**src/rtl/dp_pkg.sv**
```systemverilog
// Shared types and sizes for the 16-bit processor datapath.
// Holds the ALU function encoding and the data/address widths used across the slice.
package dp_pkg;

  localparam int DW    = 16;
  localparam int RF_AW = $clog2(16);
  localparam int DM_AW = 8;

  typedef enum logic [2:0] {
    ALU_ZERO = 3'd0,
    ALU_ADD  = 3'd1,
    ALU_SUB  = 3'd2,
    ALU_PASS = 3'd3,
    ALU_XOR  = 3'd4,
    ALU_OR   = 3'd5,
    ALU_AND  = 3'd6,
    ALU_INC  = 3'd7
  } alu_op_t;

endpackage

```
**src/rtl/dp_regfile.sv**
```systemverilog
// Register file: two combinational read ports, one write port, synchronous clear (DP_RF_BYPASS_EN adds write-through).
// Latency: reads 0 cycles, write visible after the write edge.
// Backpressure: none; every control input is sampled on every edge.
module dp_regfile
  import dp_pkg::*;
#(
  parameter int DW    = 16,
  parameter int DEPTH = 16
) (
  input  logic                     Clk,
  input  logic                     Reset,
  input  logic                     W_en,
  input  logic [$clog2(DEPTH)-1:0] W_Addr,
  input  logic [DW-1:0]            W_Data,
  input  logic [$clog2(DEPTH)-1:0] Ra_Addr,
  input  logic [$clog2(DEPTH)-1:0] Rb_Addr,
  output logic [DW-1:0]            Q_A,
  output logic [DW-1:0]            Q_B
);

  logic [DW-1:0] regs [DEPTH];

  // Reset clears every entry and wins over a write presented on the same edge.
  always_ff @(posedge Clk) begin
    if (Reset) begin
      for (int i = 0; i < DEPTH; i++) begin
        regs[i] <= '0;
      end
    end else if (W_en) begin
      regs[W_Addr] <= W_Data;
    end
  end

`ifdef DP_RF_BYPASS_EN
  assign Q_A = (W_en && (W_Addr == Ra_Addr)) ? W_Data : regs[Ra_Addr];
  assign Q_B = (W_en && (W_Addr == Rb_Addr)) ? W_Data : regs[Rb_Addr];
`else
  assign Q_A = regs[Ra_Addr];
  assign Q_B = regs[Rb_Addr];
`endif

endmodule

```
**src/rtl/proc_datapath.sv**
```systemverilog
// Execution datapath: register file, 8-function ALU and 256-word synchronous data memory (DP_RF_BYPASS_EN selects RF bypass).
// Latency: register read and ALU 0 cycles, memory read 1 cycle (read-first on same-address write).
// Backpressure: none; the control word is consumed every cycle.
module proc_datapath
  import dp_pkg::*;
#(
  parameter int DW       = 16,
  parameter int RF_DEPTH = 16,
  parameter int DM_DEPTH = 256
) (
  input  logic                        Clk,
  input  logic                        Reset,
  input  logic [DM_AW-1:0]            D_Addr,
  input  logic                        D_Wr,
  input  logic                        RF_s,
  input  logic                        RF_W_en,
  input  logic [$clog2(RF_DEPTH)-1:0] RF_W_Addr,
  input  logic [$clog2(RF_DEPTH)-1:0] RF_Ra_Addr,
  input  logic [$clog2(RF_DEPTH)-1:0] RF_Rb_Addr,
  input  logic [2:0]                  ALU_s0,
  output logic [DW-1:0]               Q_A,
  output logic [DW-1:0]               Q_B,
  output logic [DW-1:0]               Mem_Q,
  output logic [DW-1:0]               ALU_Out,
  output logic                        ALU_Zero
);

  logic [DW-1:0] rf_w_data;
  logic [DW-1:0] alu_res;
  logic [DW-1:0] dm [DM_DEPTH];

  assign rf_w_data = RF_s ? Mem_Q : alu_res;

  dp_regfile #(
    .DW    (DW),
    .DEPTH (RF_DEPTH)
  ) u_regfile (
    .Clk     (Clk),
    .Reset   (Reset),
    .W_en    (RF_W_en),
    .W_Addr  (RF_W_Addr),
    .W_Data  (rf_w_data),
    .Ra_Addr (RF_Ra_Addr),
    .Rb_Addr (RF_Rb_Addr),
    .Q_A     (Q_A),
    .Q_B     (Q_B)
  );

  // Unsigned, modulo 2^DW: carries and borrows fall off the top.
  always_comb begin
    alu_res = '0;
    case (alu_op_t'(ALU_s0))
      ALU_ZERO: alu_res = '0;
      ALU_ADD:  alu_res = Q_A + Q_B;
      ALU_SUB:  alu_res = Q_A - Q_B;
      ALU_PASS: alu_res = Q_A;
      ALU_XOR:  alu_res = Q_A ^ Q_B;
      ALU_OR:   alu_res = Q_A | Q_B;
      ALU_AND:  alu_res = Q_A & Q_B;
      ALU_INC:  alu_res = Q_A + DW'(1);
      default:  alu_res = '0;
    endcase
  end

  assign ALU_Out  = alu_res;
  assign ALU_Zero = (alu_res == '0);

  // Array contents survive reset; only the write is blocked on a reset edge.
  always_ff @(posedge Clk) begin
    if (D_Wr && !Reset) begin
      dm[D_Addr] <= Q_A;
    end
  end

  always_ff @(posedge Clk) begin
    if (Reset) begin
      Mem_Q <= '0;
    end else begin
      Mem_Q <= dm[D_Addr];
    end
  end

endmodule
```
**config.mk**
```make
export PLATFORM = ihp-sg13g2
export DESIGN_NAME = proc_datapath
export DESIGN_NICKNAME = d
export VERILOG_FILES = /design/src/rtl/dp_pkg.sv /design/src/rtl/dp_regfile.sv /design/src/rtl/proc_datapath.sv
export SDC_FILE = /design/constraint.sdc
export NUM_CORES = 2
export LEC_CHECK = 0
export ABC_CLOCK_PERIOD_IN_PS = 8400
export BUFFER_PORTS_ARGS = -buffer_cell sg13g2_buf_2
export CORE_UTILIZATION = 46
export DETAILED_ROUTE_END_ITERATION = 12
export PLACE_DENSITY = 0.66
export SYNTH_ARGS = -nofsm -noshare
export SYNTH_HDL_FRONTEND = slang
export SYNTH_MEMORY_MAX_BITS = 65536
export SYNTH_SLANG_ARGS = --single-unit
```
**constraint.sdc**
```tcl
create_clock -name Clk -period 8.4 [get_ports Clk]
set_input_delay 0.84 -clock Clk [delete_from_list [all_inputs] [get_ports Clk]]
set_output_delay 0.84 -clock Clk [all_outputs]
set_load 0.05 [all_outputs]
```
==> reports/metrics.cfg <==
[yosys]
synth_cell_types = 38
synth_compound_area_frac = 0.0938
synthFlopType = dfrbpq_1
synth.area.mux_share = 0.192
avgSynthCellArea_sq_um = 21.7
synth_comb_area_leader = multiplexers
synth_warnings = 1
synth_simple_gate_area_frac = 0.0908
synth_xor_area_frac = 0.000823
netlist_instances = 17100
synth_seq_area_share = 0.578
syn_area_sq_um = 370000
ys_ff_latch = 4368

[cts]
clock_latency_ps = 590
postCtsHoldBufs = 0
numCtsBuffers = 743
cts_htree_levels = 7
cts_tree = done
clk_pin_slew_worst_paths_ps = 20
cts_root_buf = buf_16
clock-sinks = 4368
cts_buffer_depth = 5
cts_resized = 0
post_cts.repair.setup_buffers = 0

[timing]
max_slew_margin = 0.328
fmax_mhz = 149
finalCriticalPeriod_ps = 6720
worst_pin_slew_ps = 1680
setup_tns_ps = 0
finalHoldViolations = 0
period_share = 0.800
rsz0062_at_grt = false
maxSlewViolCount = 0
skew_ps = 38.8
setup_viol = 0
drv_fanout = 5
finalHoldWorstSlack_ps = 279

[setup_path]
rr_startpoint = u_regfile.regs[12][0]$_SDFFCE_PN0P_
r2r_cells = 18
cp_max_fo = 8
required_ps = 7560
crit_path_end_kind = output pin
r2r_slack_ps = 3640
crit_path_start_kind = input port
worstPathArrival_ps = 5880
r2r-end = u_regfile.regs[1][15]$_SDFFCE_PN0P_
worstSetupPathType = input port to output pin

[die]
core_sq_um = 800000
dieArea_sq_um = 869000
io_pins = 93
initial_utilization = 0.463
placement_rows = 236
die_height_um = 932
nWellTaps = 0
fp.dieW_um = 932

[place]
io_buffers = 92
hpwl_um = 683000
gp_congestion = 0.527
postPlaceCellArea_sq_um = 404000

[run_status]
status = finished with violations
violations = max-fanout violations

[final_layout]
area_growth_pct = 18.7
drive_gt1_frac = 0.0406
final_cell_mix = dfrbpq_1 (4,368), tiehi (4,368), nand2_1 (3,622)
fill_cells = 40700
layout.nets = 22600
final_area_sq_um = 439000

[global_routing]
antenna_found_initial = 39
grt_pass1_vias = 145000
grt_max_degree = 17
grt_pass1_wl_um = 1250000
track_usage = 0.127
grt_overflow = 0

[detailed_routing]
viasPerCell = 6.46
ant_nets = 0
drt_pass1_iterations = 5
num_vias = 146000
wl_per_cell_um = 39.2
route.detailed.drc = 0
drt_wl_total_um = 885000
drt_iter0_drc = 9842

[run]
cap_violations = 0

[worst_hold_path]
min_path_type = flop to flop
hold-path-cell-count = 2
hold_end = dm[152][2]$_DFFE_PP_
hold_start = dm[152][2]$_DFFE_PP_

[pwr]
ir_drop_mv = 10.3
power_density_nw_per_um2 = 116
p_leak_nw = 25400

[cells in the mapped netlist (all sizes together), types with 6 or more instances]
cell type | n | share of area
dfrbpq | 4368 | 0.58
mux4 | 1421 | 0.15
nor2 | 133 | 0.0026
nand2 | 3623 | 0.071
buf | 2086 | 0.043
a21o | 29 | 0.00099
mux2 | 943 | 0.046
nor2b | 89 | 0.0022
a22oi | 135 | 0.0040
nand3 | 73 | 0.0018
or3 | 6 | 0.00021
and4 | 9 | 0.00035
xnor2 | 21 | 0.00082
inv | 64 | 0.00097
nor4 | 17 | 0.00056
a221oi | 18 | 0.00071
o21ai | 3526 | 0.086
and2 | 54 | 0.0013
nand2b | 118 | 0.0029
nand4 | 41 | 0.0012
or2 | 12 | 0.00029
a21oi | 69 | 0.0017
nand3b | 133 | 0.0046
nor3 | 58 | 0.0014
[layer usage]
layer	wire, um	track usage	vias up
Metal1	-	-	71700
Metal2	433000	0.294	70000
Metal4	46300	0.00821	116
Metal5	1420	0.000177	-
Metal3	404000	0.211	3979
[per-stage QoR]
step                cells  utilization  total power, mW  setup slack, ps
floorplan           21400            -             30.5             3180
global placement    21800        0.505             31.1             1740
detailed placement  21800        0.505             31.1             1830
CTS                 22600        0.549             51.0             1820
global route        22600        0.549             52.0             1340
finish              22600        0.549             51.1             1680
[worst max-delay path, cell delays in order]
cell and delay [ps]:
buf_2 150, buf_1 320, buf_1 260, buf_1 340, mux4_1 320, mux4_1 300
or3_1 180, a221oi_1 380, nand3_1 330, o21ai_1 210, o21ai_1 240, a221oi_1 240
nor2b_1 70, o21ai_1 120, nand4_1 390, o21ai_1 160, nand3_1 120, a221oi_1 360
nand2b_1 150, nor4_1 180, buf_2 200
[worst max path at each step]
stage | startpoint | to | cells after the start
finish | RF_Rb_Addr[2] | ALU_Zero | 21
detailed placement | RF_Rb_Addr[2] | ALU_Zero | 21
CTS | RF_Rb_Addr[2] | ALU_Zero | 21
global route | RF_Rb_Addr[2] | ALU_Zero | 21
floorplan | RF_Rb_Addr[2] | ALU_Zero | 25
global placement | RF_Rb_Addr[2] | ALU_Zero | 21
[layout make-up]
cell class | instances | area (sq um) | area share
Sequential cell | 4368 | 214000 | 0.487
Multi-Input combinational cell | 10500 | 140000 | 0.318
Clock buffer | 777 | 35200 | 0.0802
Tie cell | 4368 | 31700 | 0.0722
Timing Repair Buffer | 2449 | 18000 | 0.0410
Inverter | 64 | 359 | 0.000818
Antenna cell | 12 | 65.3 | 0.000149
[power by group]
part | total (mW) | internal [mW] | switching, mW
Clock | 20.1 | 13.5 | 6.66
Sequential | 28.7 | 28.6 | 0.106
Combinational | 2.25 | 0.994 | 1.25
[cell families (layout without fill, tap and decap cells)]
| family | Yosys count | in the layout |
|---|---|---|
| AND/OR/NAND/NOR | 4376 | 4376 |
| XOR/XNOR | 21 | 21 |
| flip-flops | 4368 | 4368 |
| other | 1 | 4380 |
| AO/OA/AOI/OAI | 3777 | 3777 |
| multiplexers | 2364 | 2364 |
| buffers and inverters | 2150 | 3290 |
[registers in the layout, summed over array words and instances (netlist names)]
name and count:
Mem_Q 16, dm 4096, u_regfile.regs 256
(Power assumes the default switching activity.)
